===== src/rtl/fetch_prefetch_buffer_if.sv =====
// fetch_prefetch_buffer_if: instruction-memory and decode handshakes of the fetch front end
interface fetch_prefetch_buffer_if;
  logic        imem_req;
  logic [31:0] imem_addr;
  logic        imem_gnt;
  logic        imem_rvalid;
  logic [31:0] imem_rdata;
  logic        instr_valid;
  logic [31:0] instr;
  logic [31:0] instr_pc;
  logic        instr_ready;
  logic        redirect;
  logic [31:0] redirect_pc;
  modport master (
    output imem_req, imem_addr, instr_valid, instr, instr_pc,
    input  imem_gnt, imem_rvalid, imem_rdata, instr_ready, redirect, redirect_pc
  );
  modport slave (
    input  imem_req, imem_addr, instr_valid, instr, instr_pc,
    output imem_gnt, imem_rvalid, imem_rdata, instr_ready, redirect, redirect_pc
  );
endinterface


===== src/rtl/fetch_prefetch_buffer.sv =====
// fetch_prefetch_buffer: latency-tolerant instruction fetch with PC-tagged prefetch FIFO and redirect flush
module fetch_prefetch_buffer #(
  parameter int unsigned DEPTH    = 4,
  parameter logic [31:0] RESET_PC = 32'h0000_0000
) (
  input logic clk,
  input logic rst,
  fetch_prefetch_buffer_if.master bus
);
  localparam int unsigned AW = $clog2(DEPTH);
  localparam int unsigned CW = AW + 1;
  logic [31:0]   fetch_pc_q, fetch_pc_d, resp_pc_q, resp_pc_d, redir_pc;
  logic [31:0]   pc_mem [DEPTH];
  logic [31:0]   word_mem [DEPTH];
  logic [AW-1:0] rd_q, rd_d, wr_q, wr_d;
  logic [CW-1:0] cnt_q, cnt_d, out_q, out_d, disc_q, disc_d;
  logic          rvalid, issue, push, pop, valid;
  assign redir_pc        = {bus.redirect_pc[31:2], 2'b00};
  assign valid           = cnt_q != '0;
  // Queued plus in-flight never exceeds DEPTH, so every response has a slot
  assign bus.imem_req    = !rst && !bus.redirect && (32'(cnt_q) + 32'(out_q) < DEPTH);
  assign bus.imem_addr   = fetch_pc_q;
  assign bus.instr_valid = valid;
  assign bus.instr       = valid ? word_mem[rd_q] : '0;
  assign bus.instr_pc    = valid ? pc_mem[rd_q] : '0;
  assign rvalid          = bus.imem_rvalid && out_q != '0;
  assign issue           = bus.imem_req && bus.imem_gnt;
  assign push            = rvalid && disc_q == '0 && !bus.redirect;
  assign pop             = valid && bus.instr_ready;
  always_comb begin
    fetch_pc_d = bus.redirect ? redir_pc : fetch_pc_q + (issue ? 32'd4 : 32'd0);
    resp_pc_d  = bus.redirect ? redir_pc : resp_pc_q + (push ? 32'd4 : 32'd0);
    rd_d       = bus.redirect ? '0 : rd_q + AW'(pop);
    wr_d       = bus.redirect ? '0 : wr_q + AW'(push);
    cnt_d      = bus.redirect ? '0 : cnt_q + CW'(push) - CW'(pop);
    out_d      = out_q + CW'(issue) - CW'(rvalid);
    disc_d     = bus.redirect ? out_q - CW'(rvalid) : disc_q - CW'(rvalid && disc_q != '0);
  end
  always_ff @(posedge clk) begin
    if (rst) begin
      fetch_pc_q <= RESET_PC;
      resp_pc_q  <= RESET_PC;
      rd_q       <= '0;
      wr_q       <= '0;
      cnt_q      <= '0;
      out_q      <= '0;
      disc_q     <= '0;
    end else begin
      fetch_pc_q <= fetch_pc_d;
      resp_pc_q  <= resp_pc_d;
      rd_q       <= rd_d;
      wr_q       <= wr_d;
      cnt_q      <= cnt_d;
      out_q      <= out_d;
      disc_q     <= disc_d;
    end
  end
  always_ff @(posedge clk) begin
    if (!rst && push) begin
      pc_mem[wr_q]   <= resp_pc_q;
      word_mem[wr_q] <= bus.imem_rdata;
    end
  end
  always_ff @(posedge clk) begin
    if (!rst) assert (!(bus.imem_rvalid && out_q == '0));
  end
endmodule


===== src/flat_wrapper.sv =====
// flat-port wrapper written by rule: the top's interface ports become plain ports
module fetch_prefetch_buffer_flat 
#(
  parameter int unsigned DEPTH    = 4,
  parameter logic [31:0] RESET_PC = 32'h0000_0000
)
  (clk, rst, bus_imem_req, bus_imem_addr, bus_instr_valid, bus_instr, bus_instr_pc, bus_imem_gnt, bus_imem_rvalid, bus_imem_rdata, bus_instr_ready, bus_redirect, bus_redirect_pc);
  fetch_prefetch_buffer_if bus_i ();
  input logic clk;
  input logic rst;
  output wire logic [$bits(bus_i.imem_req)-1:0] bus_imem_req;
  output wire logic [$bits(bus_i.imem_addr)-1:0] bus_imem_addr;
  output wire logic [$bits(bus_i.instr_valid)-1:0] bus_instr_valid;
  output wire logic [$bits(bus_i.instr)-1:0] bus_instr;
  output wire logic [$bits(bus_i.instr_pc)-1:0] bus_instr_pc;
  input wire logic [$bits(bus_i.imem_gnt)-1:0] bus_imem_gnt;
  input wire logic [$bits(bus_i.imem_rvalid)-1:0] bus_imem_rvalid;
  input wire logic [$bits(bus_i.imem_rdata)-1:0] bus_imem_rdata;
  input wire logic [$bits(bus_i.instr_ready)-1:0] bus_instr_ready;
  input wire logic [$bits(bus_i.redirect)-1:0] bus_redirect;
  input wire logic [$bits(bus_i.redirect_pc)-1:0] bus_redirect_pc;
  assign bus_imem_req = bus_i.imem_req;
  assign bus_imem_addr = bus_i.imem_addr;
  assign bus_instr_valid = bus_i.instr_valid;
  assign bus_instr = bus_i.instr;
  assign bus_instr_pc = bus_i.instr_pc;
  assign bus_i.imem_gnt = bus_imem_gnt;
  assign bus_i.imem_rvalid = bus_imem_rvalid;
  assign bus_i.imem_rdata = bus_imem_rdata;
  assign bus_i.instr_ready = bus_instr_ready;
  assign bus_i.redirect = bus_redirect;
  assign bus_i.redirect_pc = bus_redirect_pc;
  fetch_prefetch_buffer #(.DEPTH(DEPTH), .RESET_PC(RESET_PC)) u_core (.clk(clk), .rst(rst), .bus(bus_i));
endmodule

===== config.mk =====
export PLATFORM = asap7
export DESIGN_NAME = fetch_prefetch_buffer_flat
export DESIGN_NICKNAME = d
export VERILOG_FILES = /design/src/rtl/fetch_prefetch_buffer_if.sv /design/src/rtl/fetch_prefetch_buffer.sv /design/src/flat_wrapper.sv
export SDC_FILE = /design/constraint.sdc
export NUM_CORES = 1
export LEC_CHECK = 0
export BUFFER_PORTS_ARGS = -buffer_cell BUFx2_ASAP7_75t_R
export CORE_MARGIN = 1.5
export CORE_UTILIZATION = 45
export CORNER = BC
export DETAILED_ROUTE_END_ITERATION = 8
export GPL_TIMING_DRIVEN = 1
export MAX_ROUTING_LAYER = M5
export PLACE_DENSITY = 0.74
export SYNTH_ARGS = -nofsm -noshare
export SYNTH_HDL_FRONTEND = slang
export SYNTH_SLANG_ARGS = --single-unit
export TNS_END_PERCENT = 30

===== constraint.sdc =====
# times in ps, capacitances in fF
create_clock -name clk -period 400 [get_ports clk]
set_clock_uncertainty 10 [all_clocks]
set_input_delay 80 -clock clk [delete_from_list [all_inputs] [get_ports clk]]
set_output_delay 80 -clock clk [all_outputs]
set_load 2 [all_outputs]

===== asap7_excerpts/config.mk =====
# Excerpt of asap7/config.mk
# The design's config.mk overrides what is set with ?=.
export DONT_USE_CELLS          = *x1p*_ASAP7* *xp*_ASAP7*
export DONT_USE_CELLS          += SDF* ICG*
export PLACE_DENSITY ?= 0.60
export MIN_ROUTING_LAYER       ?= M2
export MIN_CLK_ROUTING_LAYER   ?= M4
export MAX_ROUTING_LAYER       ?= M7

===== asap7_excerpts/tech.lef =====
# Excerpt of asap7/lef/asap7_tech_1x_201209.lef
LAYER M2
  TYPE ROUTING ;
  DIRECTION HORIZONTAL ;
  WIDTH 0.018 ;
  PITCH 0.045 0.036 ;
END M2
LAYER M3
  TYPE ROUTING ;
  DIRECTION VERTICAL ;
  PITCH 0.036 ;
  WIDTH 0.018 ;
END M3
LAYER M4
  TYPE ROUTING ;
  DIRECTION HORIZONTAL ;
  PITCH 0.048 ;
  WIDTH 0.024 ;
END M4
LAYER M5
  TYPE ROUTING ;
  DIRECTION VERTICAL ;
  PITCH 0.048 ;
  WIDTH 0.024 ;
END M5
LAYER M6
  TYPE ROUTING ;
  DIRECTION HORIZONTAL ;
  PITCH 0.064 ;
  WIDTH 0.032 ;
END M6
LAYER M7
  TYPE ROUTING ;
  DIRECTION VERTICAL ;
  PITCH 0.064 ;
  WIDTH 0.032 ;
  TYPE ROUTING ;
  DIRECTION VERTICAL ;
END M7
# Excerpt of asap7/lef/asap7sc7p5t_28_R_1x_220121a.lef
SITE asap7sc7p5t
  CLASS CORE ;
  SIZE 0.054 BY 0.270 ;
END asap7sc7p5t

===== asap7_excerpts/setRC.tcl =====
# Excerpt of asap7/setRC.tcl
# Resistance in kohm and capacitance in fF, per um of wire. Final timing uses extracted values instead.
set_layer_rc -layer M2 -resistance 4.62311E-02 -capacitance 1.84542E-01
set_layer_rc -layer M3 -resistance 3.63251E-02 -capacitance 1.53955E-01
set_layer_rc -layer M4 -resistance 2.03083E-02 -capacitance 1.89434E-01
set_layer_rc -layer M5 -resistance 1.93005E-02 -capacitance 1.71593E-01
set_layer_rc -layer M6 -resistance 1.18619E-02 -capacitance 1.76146E-01
set_layer_rc -layer M7 -resistance 1.25311E-02 -capacitance 1.47030E-01
set_wire_rc -signal -resistance 3.23151E-02 -capacitance 1.73323E-01
set_wire_rc -clock -resistance 5.13971E-02 -capacitance 1.44549E-01

===== asap7_excerpts/cells.lib =====
/* Parts of the Liberty data used for synthesis and timing (excerpt, values as in the source).
   Cells: for some kinds of gate, the type with the most instances after synthesis of run 1. Some
   cells of the worst setup path after layout of run 1 are included. Some of that path's arcs have
   their delay table, with only the index points near the path's slews and loads. Of an arc's
   conditions, only those that set its delay on the path are kept. All files have the units and
   conditions of the first. Other cells, attributes and tables are omitted. */
/* asap7/lib/NLDM/asap7sc7p5t_INVBUF_RVT_FF_nldm_220122.lib.gz */
library (asap7sc7p5t_INVBUF_RVT_FF_nldm_211120) {
  delay_model : table_lookup;
  capacitive_load_unit (1,ff);
  leakage_power_unit : "1pW";
  time_unit : "1ps";
  voltage_unit : "1V";
  nom_temperature : 0;
  nom_voltage : 0.77;
  operating_conditions (PVT_0P77V_0C) {
    process : 1;
    temperature : 0;
    voltage : 0.77;
  }
  lu_table_template (delay_template_7x7_x1) {
    variable_1 : input_net_transition;
    variable_2 : total_output_net_capacitance;
  }
  cell (BUFx2_ASAP7_75t_R) {
    area : 0.0729;
    pin (Y) {
      direction : output;
      function : "A";
      timing () {
        related_pin : "A";
        timing_sense : positive_unate;
        timing_type : combinational;
        cell_rise (delay_template_7x7_x1) {
          index_1 ("5, 10");
          index_2 ("1.44, 2.88, 5.76");
          values ( \
            "12.833, 15.1458, 19.2469", \
            "14.375, 16.6819, 20.7855" \
          );
        }
      }
    }
    pin (A) {
      direction : input;
      capacitance : 0.577042;
    }
  }
  cell (BUFx3_ASAP7_75t_R) {
    area : 0.08748;
    pin (Y) {
      direction : output;
      function : "A";
      timing () {
        related_pin : "A";
        timing_sense : positive_unate;
        timing_type : combinational;
        cell_rise (delay_template_7x7_x1) {
          index_1 ("40, 80, 160");
          index_2 ("11.52, 23.04, 46.08");
          values ( \
            "29.4169, 39.6587, 60.0748", \
            "34.2457, 44.549, 64.9698", \
            "40.4207, 50.6544, 71.1613" \
          );
        }
      }
    }
    pin (A) {
      direction : input;
      capacitance : 0.693513;
    }
  }
}
/* asap7/lib/NLDM/asap7sc7p5t_OA_RVT_FF_nldm_211120.lib.gz */
library (asap7sc7p5t_OA_RVT_FF_nldm_211120) {
  lu_table_template (delay_template_7x7_x1) {
    variable_1 : input_net_transition;
    variable_2 : total_output_net_capacitance;
  }
  cell (OA21x2_ASAP7_75t_R) {
    area : 0.10206;
    leakage_power () {
      value : 118.393;
    }
    pin (Y) {
      direction : output;
      function : "(A1 * B) + (A2 * B)";
      timing () {
        related_pin : "B";
        timing_sense : positive_unate;
        timing_type : combinational;
        when : "(A1 * !A2)";
        cell_rise (delay_template_7x7_x1) {
          index_1 ("20, 40, 80");
          index_2 ("1.44, 2.88");
          values ( \
            "18.9316, 21.4773", \
            "21.713, 24.3251", \
            "25.7161, 28.3808" \
          );
        }
      }
    }
    pin (A1) {
      direction : input;
      capacitance : 0.618357;
    }
    pin (A2) {
      direction : input;
      capacitance : 0.64849;
    }
    pin (B) {
      direction : input;
      capacitance : 0.636321;
    }
  }
}
/* asap7/lib/NLDM/asap7sc7p5t_SIMPLE_RVT_FF_nldm_211120.lib.gz */
library (asap7sc7p5t_SIMPLE_RVT_FF_nldm_250407) {
  lu_table_template (delay_template_7x7) {
    variable_1 : input_net_transition;
    variable_2 : total_output_net_capacitance;
  }
  cell (NAND2x1_ASAP7_75t_R) {
    area : 0.08748;
    cell_leakage_power : 73.0228;
    leakage_power () {
      value : 73.0228;
    }
    pin (Y) {
      direction : output;
      function : "(!A) + (!B)";
    }
    pin (A) {
      direction : input;
      capacitance : 1.07898;
    }
    pin (B) {
      direction : input;
      capacitance : 1.08055;
    }
  }
  cell (NAND3x2_ASAP7_75t_R) {
    area : 0.2916;
    pin (Y) {
      direction : output;
      function : "(!A) + (!B) + (!C)";
      timing () {
        related_pin : "C";
        timing_sense : negative_unate;
        timing_type : combinational;
        cell_rise (delay_template_7x7) {
          index_1 ("20, 40, 80, 160");
          index_2 ("23.04, 46.08, 92.16");
          values ( \
            "45.773, 76.6707, 138.349", \
            "52.8142, 83.7323, 145.382", \
            "66.9229, 97.8938, 159.523", \
            "90.321, 126.134, 188.074" \
          );
        }
      }
    }
    pin (A) {
      direction : input;
      capacitance : 2.8911;
    }
    pin (B) {
      direction : input;
      capacitance : 2.82094;
    }
    pin (C) {
      direction : input;
      capacitance : 2.6173;
    }
  }
}
/* asap7/lib/NLDM/asap7sc7p5t_SEQ_RVT_FF_nldm_220123.lib */
library (asap7sc7p5t_SEQ_RVT_FF_nldm_220123) {
  lu_table_template (delay_template_7x7) {
    variable_1 : input_net_transition;
    variable_2 : total_output_net_capacitance;
  }
  cell (DFFHQNx1_ASAP7_75t_R) {
    area : 0.2916;
    leakage_power () {
      value : 150.698;
    }
    pin (QN) {
      direction : output;
      function : "IQN";
      timing () {
        related_pin : "CLK";
        timing_sense : non_unate;
        timing_type : rising_edge;
        cell_fall (delay_template_7x7) {
          index_1 ("10, 20, 40");
          index_2 ("5.76, 11.52");
          values ( \
            "51.954, 66.7169", \
            "54.6668, 69.46", \
            "58.5865, 73.3693" \
          );
        }
      }
    }
    pin (CLK) {
      direction : input;
      capacitance : 0.52201;
    }
    pin (D) {
      direction : input;
      capacitance : 0.62135;
    }
    ff (IQN,IQNN) {
      clocked_on : "CLK";
      next_state : "!D";
    }
  }
}

Cells and area after synthesis of run 1, for the excerpt's cell types
- instances and area (cell type ; count ; total area (um^2)):
    DFFHQNx1 ; 321 ; 93.604
    NAND2x1 ; 281 ; 24.582
    OA21x2 ; 206 ; 21.024
    BUFx2 ; 122 ; 8.894
    BUFx3 ; 24 ; 2.100
    NAND3x2 ; 1 ; 0.292
    other types (29) ; 833 ; 78.251
    all cells ; 1788 ; 228.746

Slew, load and delay along the final worst setup path of run 1
Loads are pin plus wire capacitance. Wire resistance can move a delay away from a plain table lookup.
- path kind: reg-to-output
- launch clock arrival: 68.2 ps
- arcs (cell type ; timing arc ; edges ; wire delay to the input (ps) ; input slew (ps) ; output load (fF) ; cell delay (ps) ; output arrival (ps)):
    DFFHQNx1 ; CLK -> QN ; rise -> fall ; 0.0 ; 17.2 ; 7.83 ; 59.0 ; 127.2
    NAND3x2 ; C -> Y ; fall -> rise ; 0.4 ; 49.9 ; 33.08 ; 63.7 ; 191.3
    BUFx3 ; A -> Y ; rise -> rise ; 13.2 ; 128.9 ; 16.83 ; 40.2 ; 244.6
    OA21x2 ; B -> Y ; rise -> rise ; 4.5 ; 43.5 ; 1.08 ; 21.4 ; 270.6
    BUFx2 ; A -> Y ; rise -> rise ; 0.1 ; 8.2 ; 2.39 ; 15.2 ; 285.9
- data arrival time: 286.3 ps
- data required time: 310.0 ps
- path slack: 23.7 ps

==> results of run 1 <==
## worst paths after layout
check	startpoint	endpoint	cells after the start
min	bus_redirect_pc[15]	u_core.bus.imem_addr[15]	2
max	u_core.cnt_q[1]	bus_instr[31]	4
min reg2reg	u_core.word_mem[3][6]	u_core.word_mem[3][6]	2
max reg2reg	u_core.out_q[1]	u_core.word_mem[2][4]	6
## state kept, by name (all words and copies together), names as in the netlist
register,cells
u_core.pc_mem,120
u_core.disc_q,3
u_core.cnt_q,3
u_core.wr_q,2
u_core.bus.imem_addr,30
u_core.rd_q,2
u_core.out_q,3
u_core.word_mem,128
u_core.resp_pc_q,30
## power by group through the flow
stage	clock network (mW)	logic (mW)	registers (mW)
after floorplan	0	0.586	1.59
after global placement	0	0.628	1.62
after detailed placement	0	0.634	1.63
after CTS	0.919	0.637	1.59
after global routing	0.951	0.664	1.59
final	0.909	0.634	1.58
## cells in the final DEF, fill, tap and decap left out, drive strengths merged, types with 17 or more instances in the layout
master	count
OR2	19
AND2	123
AO32	27
AOI21	46
OA21	206
NOR2	17
OA211	135
BUF	222
DFFHQN	321
AO22	22
NAND2	281
OAI21	21
OR4	41
INV	181
AO21	68
OR3	45
## cell families after synthesis
group | count (synthesis) | share of synthesized area (%)
compound gates | 538 | 25.6
xor+xnor | 31 | 2.17
fa+ha+maj | 1 | 0.0892
buf+inv | 328 | 8.58
flops | 321 | 40.9
other cells | 1 | 0.0191
simple gates | 568 | 22.6
## worst reg2reg max path, stage delays in order, from the launching register on
cell,delay [ps]
DFFHQNx1,59
AND3x1,23
OR4x1,33
OR4x2,62
BUFx3,54
NAND2x1,20
OA21x2,17
## through the flow
| step | area, um2 | power, mW | utilization (%) | instances | hold WS [ps] |
|---|---|---|---|---|---|
| finish | 245 | 3.13 | 48.5 | 2032 | 15.5 |
| global route | 245 | 3.21 | 48.5 | 2032 | 12.0 |
| CTS | 245 | 3.14 | 48.5 | 2032 | 13.7 |
| detailed placement | 238 | 2.26 | 47.1 | 2000 | 34.6 |
| global placement | 238 | 2.25 | 47.1 | 2000 | 34.6 |
| floorplan | 229 | 2.18 | - | 1791 | 33.6 |
## layer usage
layer	track usage, %	wire length [um]
M2	20.4	1920
M3	17.8	2330
M4	2.41	456
M5	1.29	111
M6	-	0
M7	-	0
## cell type report
type                            instances  share of cell area, %
Clock buffer                           25                   2.70
Clock inverter                          7                  0.238
Inverter                              174                   3.11
Multi-Input combinational cell       1138                   47.3
Sequential cell                       321                   38.3
Tap cell                              166                   1.98
Tie cell                                4                 0.0715
Timing Repair Buffer                  197                   6.37
==> summary.txt, run 1 <==
Pwr
  – Worst vdd ir: 0.00448 V
  – Clk pwr share: 29.1%
  – Seq pwr share: 50.7%
  – Power Internal: 2.33 mW
  – Sw power: 798 uW
  – Net switching fraction of the power: 25.5%
  – Power density over the cells: 12800 nW/um2
  – Leakage: 174 nW
  – Comb pwr share: 20.3%

Drt
  – Routed wire length: 4.82 mm
  – DRC viols: 0
  – Drt wl/cell: 2.37 um
  – Vias per inst: 7.69
  – Starting DRC count in detailed routing: 381
  – Vias: 15600
  – Pre-Repair DR Iteration Count: 4
  – Final ANT Viol Nets: 0

Layout
  – P&R area growth vs syn: 6.98%
  – # nets final: 1925
  – Storage cell area: 93.6 um2
  – Multi-input logic area: 116 um2
  – Fillers: 2484
  – Number of diodes: 0
  – Ratio of cells with drive above 1 in the final layout: 40.4%

Worst setup path
  – Critical path peak fanout: 33
  – WP data required: 310 ps
  – WS Path Type: flip-flop to output port
  – Crit. End Element: output port
  – CP delay by family, top: simple AND/OR/NAND/NOR gates
  – Element type at the critical path start: flip-flop
  – Buf/Inv on CP: 2
  – Register-to-register setup slack: 110 ps
  – Critical path's largest stage delay: 64 ps
  – CP Data Arrival Time: 286 ps
  – Slowest cell on crit path: NAND3x2
  – Crit-path cells: NAND3x2 -> BUFx3 -> OA21x2 -> BUFx2

Clock network
  – Setup Buffers After CTS: 0
  – Clk root buf: BUFx8
  – Clk sinks: 321
  – TritonCTS clock tree: built
  – CTS Buf Count: 18
  – CTS H-tree depth: 1
  – Max clock buf depth: 3
  – Post_cts resized: 0
  – Reg clk slew, reported paths: 17 ps
  – Post-CTS Hold Buffers: 0
  – Clock latency at the later pin of the worst-skew pair: 68 ps

Place
  – Final GP Congestion: 0.593
  – Count of buffers from port buffering: 161
  – Setup Slack @ Placement: 64.5 ps
  – Detailed placement HPWL: 3.29 mm

Status
  – Status: complete, no violations

Min path
  – Worst min path class: input port to flip-flop

Timing
  – Final Cycle Share: 94.1%
  – RSZ-0062 raised after global routing: no
  – Max frequency: 2.66 GHz
  – Hold Violations, Final: 0
  – Min cycle time layout: 376 ps
  – Final setup TNS: 0 ps
  – Max-slew violations: 0
  – Final setup vio count: 0
  – Slew margin rel.: 59.0%
  – Worst Tran Pin Value: 131 ps
  – Setup WS post-layout: 23.7 ps

Synthesis
  – Async S/R FF share, synth: 0%
  – Synth area leaders: DFFHQNx1, NAND2x1, OA21x2
  – Most frequent cells after synthesis: DFFHQNx1, NAND2x1, OA21x2, INVx1, OA211x2
  – Register bit count reported by yosys: 321
  – Synth Flop Type: DFFHQNx1
  – Synthesized area: 229 um2
  – Netlist cell types: 35
  – Top cell type's share of synthesized area: 40.9%
  – Count leader, synth: DFFHQNx1
  – Syn. warnings: 1
  – Synth Instances: 1788
  – Syn Area/Cell: 0.128 um2
  – Sequential area share after synthesis: 40.9%
  – Largest area contributor in the netlist: DFFHQNx1

GRT
  – Global-route wire length before repair: 7.39 mm
  – Largest net degree at the start of global routing: 70
  – Number of global-route vias before repair: 14300
  – Tot GR Track Use: 11.3%
  – Congestion Overflow GR: 0

Die
  – Die area: 653 um2
  – Die extent in y: 25.5 um
  – Starting Density: 45.3%
  – Core area: 505 um2
  – # IOs: 168
  – Std cell rows: 83
  – Die width: 25.5 um

Run
  – Max Cap Viol: 0
(Power assumes the default switching activity.)
==> run 2, diff against run 1 <==
- ABC_AREA: not set -> 1
==> run 2 against run 1 <==
Cell count up 0.98%; highest routed layer unchanged; synthesized cell count down 0.45%; register-to-register slack worse by 12 ps; first-iteration DRC count down 4.7%; critical path type unchanged; non-clock buffer count down 2; sequential cell count unchanged; utilization up 1.1 points.
==> summary.txt, run 2 <==
Min path
  – Worst min path class: input port to flip-flop
  – Hold path depth: 3 (+1)
  – HP Start: bus_redirect_pc[23]

Layout
  – Most common cell after layout, fill and taps aside: AO21x1
  – # nets final: 1950 (+1.3%)
  – Most frequent cells in the layout: AO21x1, DFFHQNx1, NAND2x1
  – P&R area growth vs syn: 8.50%
  – Fillers: 2407 (-3.1%)
  – Ratio of cells with drive above 1 in the final layout: 22.6% (-18 points)
  – Reg with most FFs: u_core.word_mem
  – Max reg flops: 128 (unchanged)
  – Number of diodes: 0 (unchanged)
  – Biggest regs: u_core.word_mem: 128 flops, u_core.pc_mem: 120 flops

Timing
  – Max-slew violations: 0 (unchanged)
  – Final Cycle Share: 99.3% (+5.3 points)
  – Hold Violations, Final: 0 (unchanged)
  – Worst Tran Pin Value: 241 ps (+110 ps)
  – Final setup TNS: 0 ps (unchanged)
  – RSZ-0062 raised after global routing: no
  – Final setup vio count: 0 (unchanged)
  – Slew margin rel.: 24.6% (-34 points)
  – Setup WS post-layout: 2.66 ps (-21.1 ps)
  – Max frequency: 2.52 GHz (-5.3%)
  – Min cycle time layout: 397 ps (+21.1 ps)

Worst setup path
  – Launching point of the worst reg2reg path: u_core.out_q[1]
  – Critical path peak fanout: 124 (+280%)
  – Critical Path Start: u_core.rd_q[0]
  – R2r worst-path depth: 8 (+2)
  – Setup crit end: bus_instr[7]
  – WP data required: 310 ps (about the same)
  – CP Data Arrival Time: 307 ps (+21 ps)
  – Register-to-register setup slack: 98 ps (-12 ps)
  – Crit. End Element: output port
  – Reg-to-Reg End: u_core.word_mem[1][1]
  – WS Path Type: flip-flop to output port
  – Element type at the critical path start: flip-flop

Clock network
  – Post_cts resized: 0 (unchanged)
  – Post-CTS Hold Buffers: 0 (unchanged)
  – Clock latency at the later pin of the worst-skew pair: 68 ps (about the same)
  – Setup Buffers After CTS: 0 (unchanged)
  – Clk root buf: BUFx8
  – CTS Buf Count: 18 (unchanged)
  – Clk sinks: 321 (unchanged)
  – TritonCTS clock tree: built
  – Reg clk slew, reported paths: 24 ps (+6 ps)
  – CTS H-tree depth: 1 (unchanged)
  – Max clock buf depth: 3 (unchanged)

GRT
  – Number of global-route vias before repair: 14400 (+0.72%)
  – Global-route wire length before repair: 7.55 mm (+2.2%)
  – Congestion Overflow GR: 0 (unchanged)
  – Tot GR Track Use: 11.6% (+0.28 points)
  – Largest net degree at the start of global routing: 125 (+79%)

Drt
  – M4 WL: 476 um (+4.4%)
  – Vias: 15500 (-0.53%)
  – Starting DRC count in detailed routing: 363 (-4.7%)
  – Drt wl/cell: 2.38 um (+0.38%)
  – Wl on M2: 2.00 mm (+4.1%)
  – Vias per inst: 7.58 (-1.5%)
  – M3 WL: 2.32 mm (-0.34%)
  – Routed wire length: 4.88 mm (+1.4%)
  – Pre-Repair DR Iteration Count: 4 (unchanged)
  – DRC viols: 0 (unchanged)
  – Top sig layer: M5
  – Final ANT Viol Nets: 0 (unchanged)

Synthesis
  – Compound-cell area share of the yosys netlist: 28.8% (+3.1 points)
  – Netlist cell types: 33 (-5.7%)
  – Synth Flop Type: DFFHQNx1
  – Syn Area/Cell: 0.127 um2 (-0.70%)
  – Synth Instances: 1780 (-0.45%)
  – Top cell type's share of synthesized area: 41.4% (+0.47 points)
  – XOR/XNOR Fraction of Synth Area: 1.71% (-0.46 points)
  – Most frequent cells after synthesis: AO21x1, DFFHQNx1, NAND2x1, NOR2x1, OA21x2
  – Synth area leaders: DFFHQNx1, AO21x1, NAND2x1
  – Simple-gate share of the synthesized area: 21.9% (-0.67 points)
  – Adder-Cell Fraction of Synth Area: 0.0903% (+0.0010 points)
  – Count leader, synth: AO21x1
  – Largest area contributor in the netlist: DFFHQNx1
  – Synthesized area: 226 um2 (-1.1%)
  – Async S/R FF share, synth: 0% (unchanged)
  – Syn. warnings: 1 (unchanged)
  – Register bit count reported by yosys: 321 (unchanged)
  – Sequential area share after synthesis: 41.4% (+0.47 points)
  – Largest family of logic cells by synthesized area: compound AO/OA/AOI/OAI gates

Die
  – Core area: 495 um2 (-1.9%)
  – Die area: 646 um2 (-1.0%)
  – Die extent in y: 25.4 um (-0.50%)
  – Starting Density: 45.7% (+0.36 points)
  – Std cell rows: 82 (-1.2%)
  – # IOs: 168 (unchanged)
  – Die width: 25.4 um (-0.50%)

Pwr
  – Power Internal: 2.33 mW (about the same)
  – Clk pwr share: 29.1% (about the same)
  – Seq pwr share: 50.4% (-0.3 points)
  – Comb pwr share: 20.5% (+0.2 points)
  – Leakage: 154 nW (-12%)
  – Sw power: 814 uW (+2.0%)
  – Net switching fraction of the power: 25.9% (+0.39 points)
  – Worst vdd ir: 0.00505 V (+13%)
  – Power density over the cells: 12800 nW/um2 (+0.24%)

Run
  – Max Cap Viol: 0 (unchanged)

Place
  – Final GP Congestion: 0.589 (-0.81%)
  – Setup Slack @ Placement: 59.5 ps (-4.94 ps)
  – Count of buffers from port buffering: 161 (unchanged)
  – Detailed placement HPWL: 3.37 mm (+2.3%)

Status
  – Status: complete, no violations
[run 2: cells by family after synthesis]
logic type                 Yosys count
and+or+nand+nor                    532
xor gates and xnor gates            24
AOI/OAI and AO/OA                  668
DFF                                321
buffers and inverters              233
other                                1
adders and majority gates            1
[run 2: worst min-delay path by stage]
stage                                          end  slack [ps]
after floorplan               u_core.pc_mem[3][10]          33
after global placement      u_core.word_mem[3][28]          34
after detailed placement    u_core.word_mem[3][30]          34
after CTS                      u_core.resp_pc_q[2]          13
after global routing        u_core.word_mem[2][16]          13
final                     u_core.bus.imem_addr[23]          16
[run 2: stage by stage]
stage               std cells  total power [mW]  instance area [um2]  util (%)  hold slack (ps)
floorplan                1783              2.18                  226         -             33.3
global placement         2023              2.26                  238      48.1             34.1
detailed placement       2023              2.27                  238      48.1             34.0
CTS                      2052              3.15                  245      49.5             13.4
global route             2052              3.22                  245      49.6             12.7
finish                   2052              3.14                  245      49.6             15.5
[run 2: power by group through the flow]
stage / Combinational (mW) / Clock, mW / Sequential [mW]
floorplan: 0.571 / 0 / 1.61
global placement: 0.636 / 0 / 1.62
detailed placement: 0.643 / 0 / 1.63
CTS: 0.646 / 0.921 / 1.59
global route: 0.675 / 0.951 / 1.59
finish: 0.644 / 0.915 / 1.58
[run 2: worst max-delay path: stages, from the launching register on]
cell and delay, ps:
DFFHQNx2 50, BUFx12f 26, AO21x1 44, AO21x1 18, AOI21x1 9, BUFx2 19
[run 2: layer usage]
metal,track usage (%),vias to the layer above
M6,-,0
M4,2.11,92
M3,17.9,832
M5,1.30,0
M2,21.7,8472
M7,-,-
M1,-,6150
[run 2: cell type report]
class                           count  area (um2)  area share (%)
Multi-Input combinational cell   1225         119            48.5
Sequential cell                   321        93.6            38.2
Timing Repair Buffer              195        15.6            6.35
Clock buffer                       26        6.94            2.83
Inverter                          114        5.12            2.09
Tap cell                          164        4.78            1.95
Clock inverter                      3       0.248           0.101
Tie cell                            4       0.175          0.0713
==> run 3, diff against run 2 <==
- BUFFER_PORTS_ARGS: -buffer_cell BUFx2_ASAP7_75t_R -> -buffer_cell BUFx4_ASAP7_75t_R
- HOLD_SLACK_MARGIN: not set -> 15.0
==> run 3 against run 2 <==
Sequential power about the same; largest cell class unchanged; sequential share of layout area fell by 0.75 points; combinational power up 3%; design area up 2.0%; routed wire length is 0.86% lower; setup slack better by 3.9 ps; via count down 0.12%; count of clock-buffer cells in the layout rose by 1; maximum frequency rose by 1.0%; power grew 1.3%; highest routed layer unchanged.
==> summary.txt, run 3 (synthesis gave the netlist of run 2 again) <==
Drt
  – Vias: 15500 (-0.12%)
  – Vias per inst: 7.57 (-0.12%)
  – DRC viols: 0 (unchanged)
  – Routed wire length: 4.84 mm (-0.86%)
  – Starting DRC count in detailed routing: 271 (-25%)
  – Drt wl/cell: 2.36 um (-0.86%)
  – Pre-Repair DR Iteration Count: 4 (unchanged)
  – Final ANT Viol Nets: 0 (unchanged)

Place
  – Post-Place Cell Area: 243 um2 (+2.0%)
  – Count of buffers from port buffering: 161 (unchanged)
  – Detailed placement HPWL: 3.39 mm (+0.66%)
  – Final GP Congestion: 0.587 (-0.25%)
  – Placed insts: 2021 (-0.099%)

Timing
  – Final setup TNS: 0 ps (unchanged)
  – Max frequency: 2.54 GHz (+1.0%)
  – RSZ-0062 raised after global routing: no
  – Max-slew violations: 0 (unchanged)
  – Worst Tran Pin Value: 226 ps (-15.2 ps)
  – Hold slack: 19.2 ps (+3.75 ps)
  – Final setup vio count: 0 (unchanged)
  – Final Cycle Share: 98.4% (-0.98 points)
  – Slew margin rel.: 29.3% (+4.7 points)
  – Min cycle time layout: 393 ps (-3.94 ps)
  – Hold Violations, Final: 0 (unchanged)

Worst setup path
  – Slowest cell on crit path: DFFHQNx2
  – WS Path Type: flip-flop to output port
  – Crit. End Element: output port
  – CP Data Arrival Time: 303 ps (-4 ps)
  – Element type at the critical path start: flip-flop
  – Crit-path cells: BUFx6f -> AO21x1 -> AO21x1 -> AOI21x1 -> BUFx4
  – Critical path peak fanout: 124 (unchanged)
  – Crit path top cell by count: AO21x1
  – WP data required: 310 ps (about the same)
  – Critical path's largest stage delay: 48 ps (-3 ps)

Layout
  – Reg with most FFs: u_core.word_mem
  – Ratio of cells with drive above 1 in the final layout: 22.6% (unchanged)
  – Non-filler instance count after layout: 2052 (unchanged)
  – Fillers: 2398 (-0.37%)
  – Storage cell area: 93.6 um2 (unchanged)
  – Most frequent cells in the layout: AO21x1, DFFHQNx1, NAND2x1
  – Final instance area: 250 um2 (+2.0%)
  – Number of diodes: 0 (unchanged)
  – P&R area growth vs syn: 10.7%
  – Most common cell after layout, fill and taps aside: AO21x1
  – Multi-input logic area: 119 um2 (unchanged)
  – # nets final: 1948 (-0.10%)
  – Biggest regs: u_core.word_mem: 128 flops, u_core.pc_mem: 120 flops
  – Max reg flops: 128 (unchanged)

Die
  – Starting Density: 45.7% (unchanged)
  – Die extent in y: 25.4 um (unchanged)
  – # IOs: 168 (unchanged)
  – Die width: 25.4 um (unchanged)
  – Std cell rows: 82 (unchanged)
  – Die area: 646 um2 (unchanged)
  – Core area: 495 um2 (unchanged)

GRT
  – Congestion Overflow GR: 0 (unchanged)
  – Global-route wire length before repair: 7.62 mm (+0.94%)
  – Largest net degree at the start of global routing: 125 (unchanged)
  – Tot GR Track Use: 11.6% (+0.065 points)
  – Number of global-route vias before repair: 14500 (+0.58%)

Clock network
  – Clk root buf: BUFx8
  – CTS H-tree depth: 1 (unchanged)
  – Clk sinks: 321 (unchanged)
  – Clock latency at the later pin of the worst-skew pair: 69 ps (about the same)
  – Max clock buf depth: 3 (unchanged)
  – TritonCTS clock tree: built
  – Post-CTS Hold Buffers: 0 (unchanged)
  – CTS Buf Count: 18 (unchanged)
  – Setup Buffers After CTS: 0 (unchanged)
  – Reg clk slew, reported paths: 14 ps (-9 ps)
  – Post_cts resized: 0 (unchanged)

Run
  – Max Cap Viol: 0 (unchanged)

Pwr
  – Worst vdd ir: 0.00548 V (+8.6%)
  – Leakage: 159 nW (+3.6%)
  – Net switching fraction of the power: 25.6% (-0.30 points)
  – Power density over the cells: 12700 nW/um2 (-0.67%)
  – Clk pwr share: 29.4% (+0.3 points)
  – Comb pwr share: 20.8% (+0.3 points)
  – Total Power: 3.18 mW (+1.3%)
  – Power Internal: 2.37 mW (+1.7%)
  – Seq pwr share: 49.7% (-0.7 points)
  – Sw power: 816 uW (+0.16%)

Status
  – Status: complete, no violations

Min path
  – Worst min path class: input port to flip-flop
==> run 3: path summary, 6_finish.rpt <==
path | start | to | slack, ps | cells past startpoint
setup / recovery | u_core.rd_q[0] | bus_instr[12] | 7 | 5
hold / removal | bus_redirect_pc[4] | u_core.bus.imem_addr[4] | 19 | 2
setup reg to reg | u_core.out_q[1] | u_core.pc_mem[1][24] | 87 | 8
hold reg to reg | u_core.word_mem[3][21] | u_core.word_mem[3][21] | 35 | 2
==> run 3: power groups by stage <==
stage	clock, mW	sequential (mW)	combinational (mW)
after floorplan	0	1.61	0.571
after global placement	0	1.62	0.656
after detailed placement	0	1.63	0.663
after CTS	0.945	1.59	0.666
after global routing	0.976	1.59	0.697
final	0.937	1.58	0.664
==> run 3: critical path: cells and delay by family (launching register included) <==
kind / cells / cell delay (ps)
flops: 1 / 48
compound gates: 3 / 65
buf+inv: 2 / 57
==> run 3: final cells by class <==
class	count	share of cell area, %
sequential	321	37.4
clock inverter	4	0.128
tie	4	0.0699
timing repair buffer	193	8.06
multi-input combinational	1225	47.5
clock buffer	27	2.88
inverter	114	2.04
tap	164	1.91
==> run 3: metal layers <==
metal / up-vias / wire, um / GRT usage (%)
M1: 6148 / - / -
M2: 8530 / 1990 / 22.2
M3: 756 / 2290 / 17.7
M4: 93 / 467 / 2.19
M5: 0 / 90 / 1.33
M6: 0 / 0 / -
M7: - / 0 / -
==> run 3: through the flow <==
stage / worst slack [ps] / util [%]
2_1_floorplan: 104 / -
4_1_cts: 37.1 / 50.6
6_report: 6.59 / 50.6
3_5_place_dp: 59.8 / 49.0
5_1_grt: 5.94 / 50.6
3_3_place_gp: 62.1 / 49.0
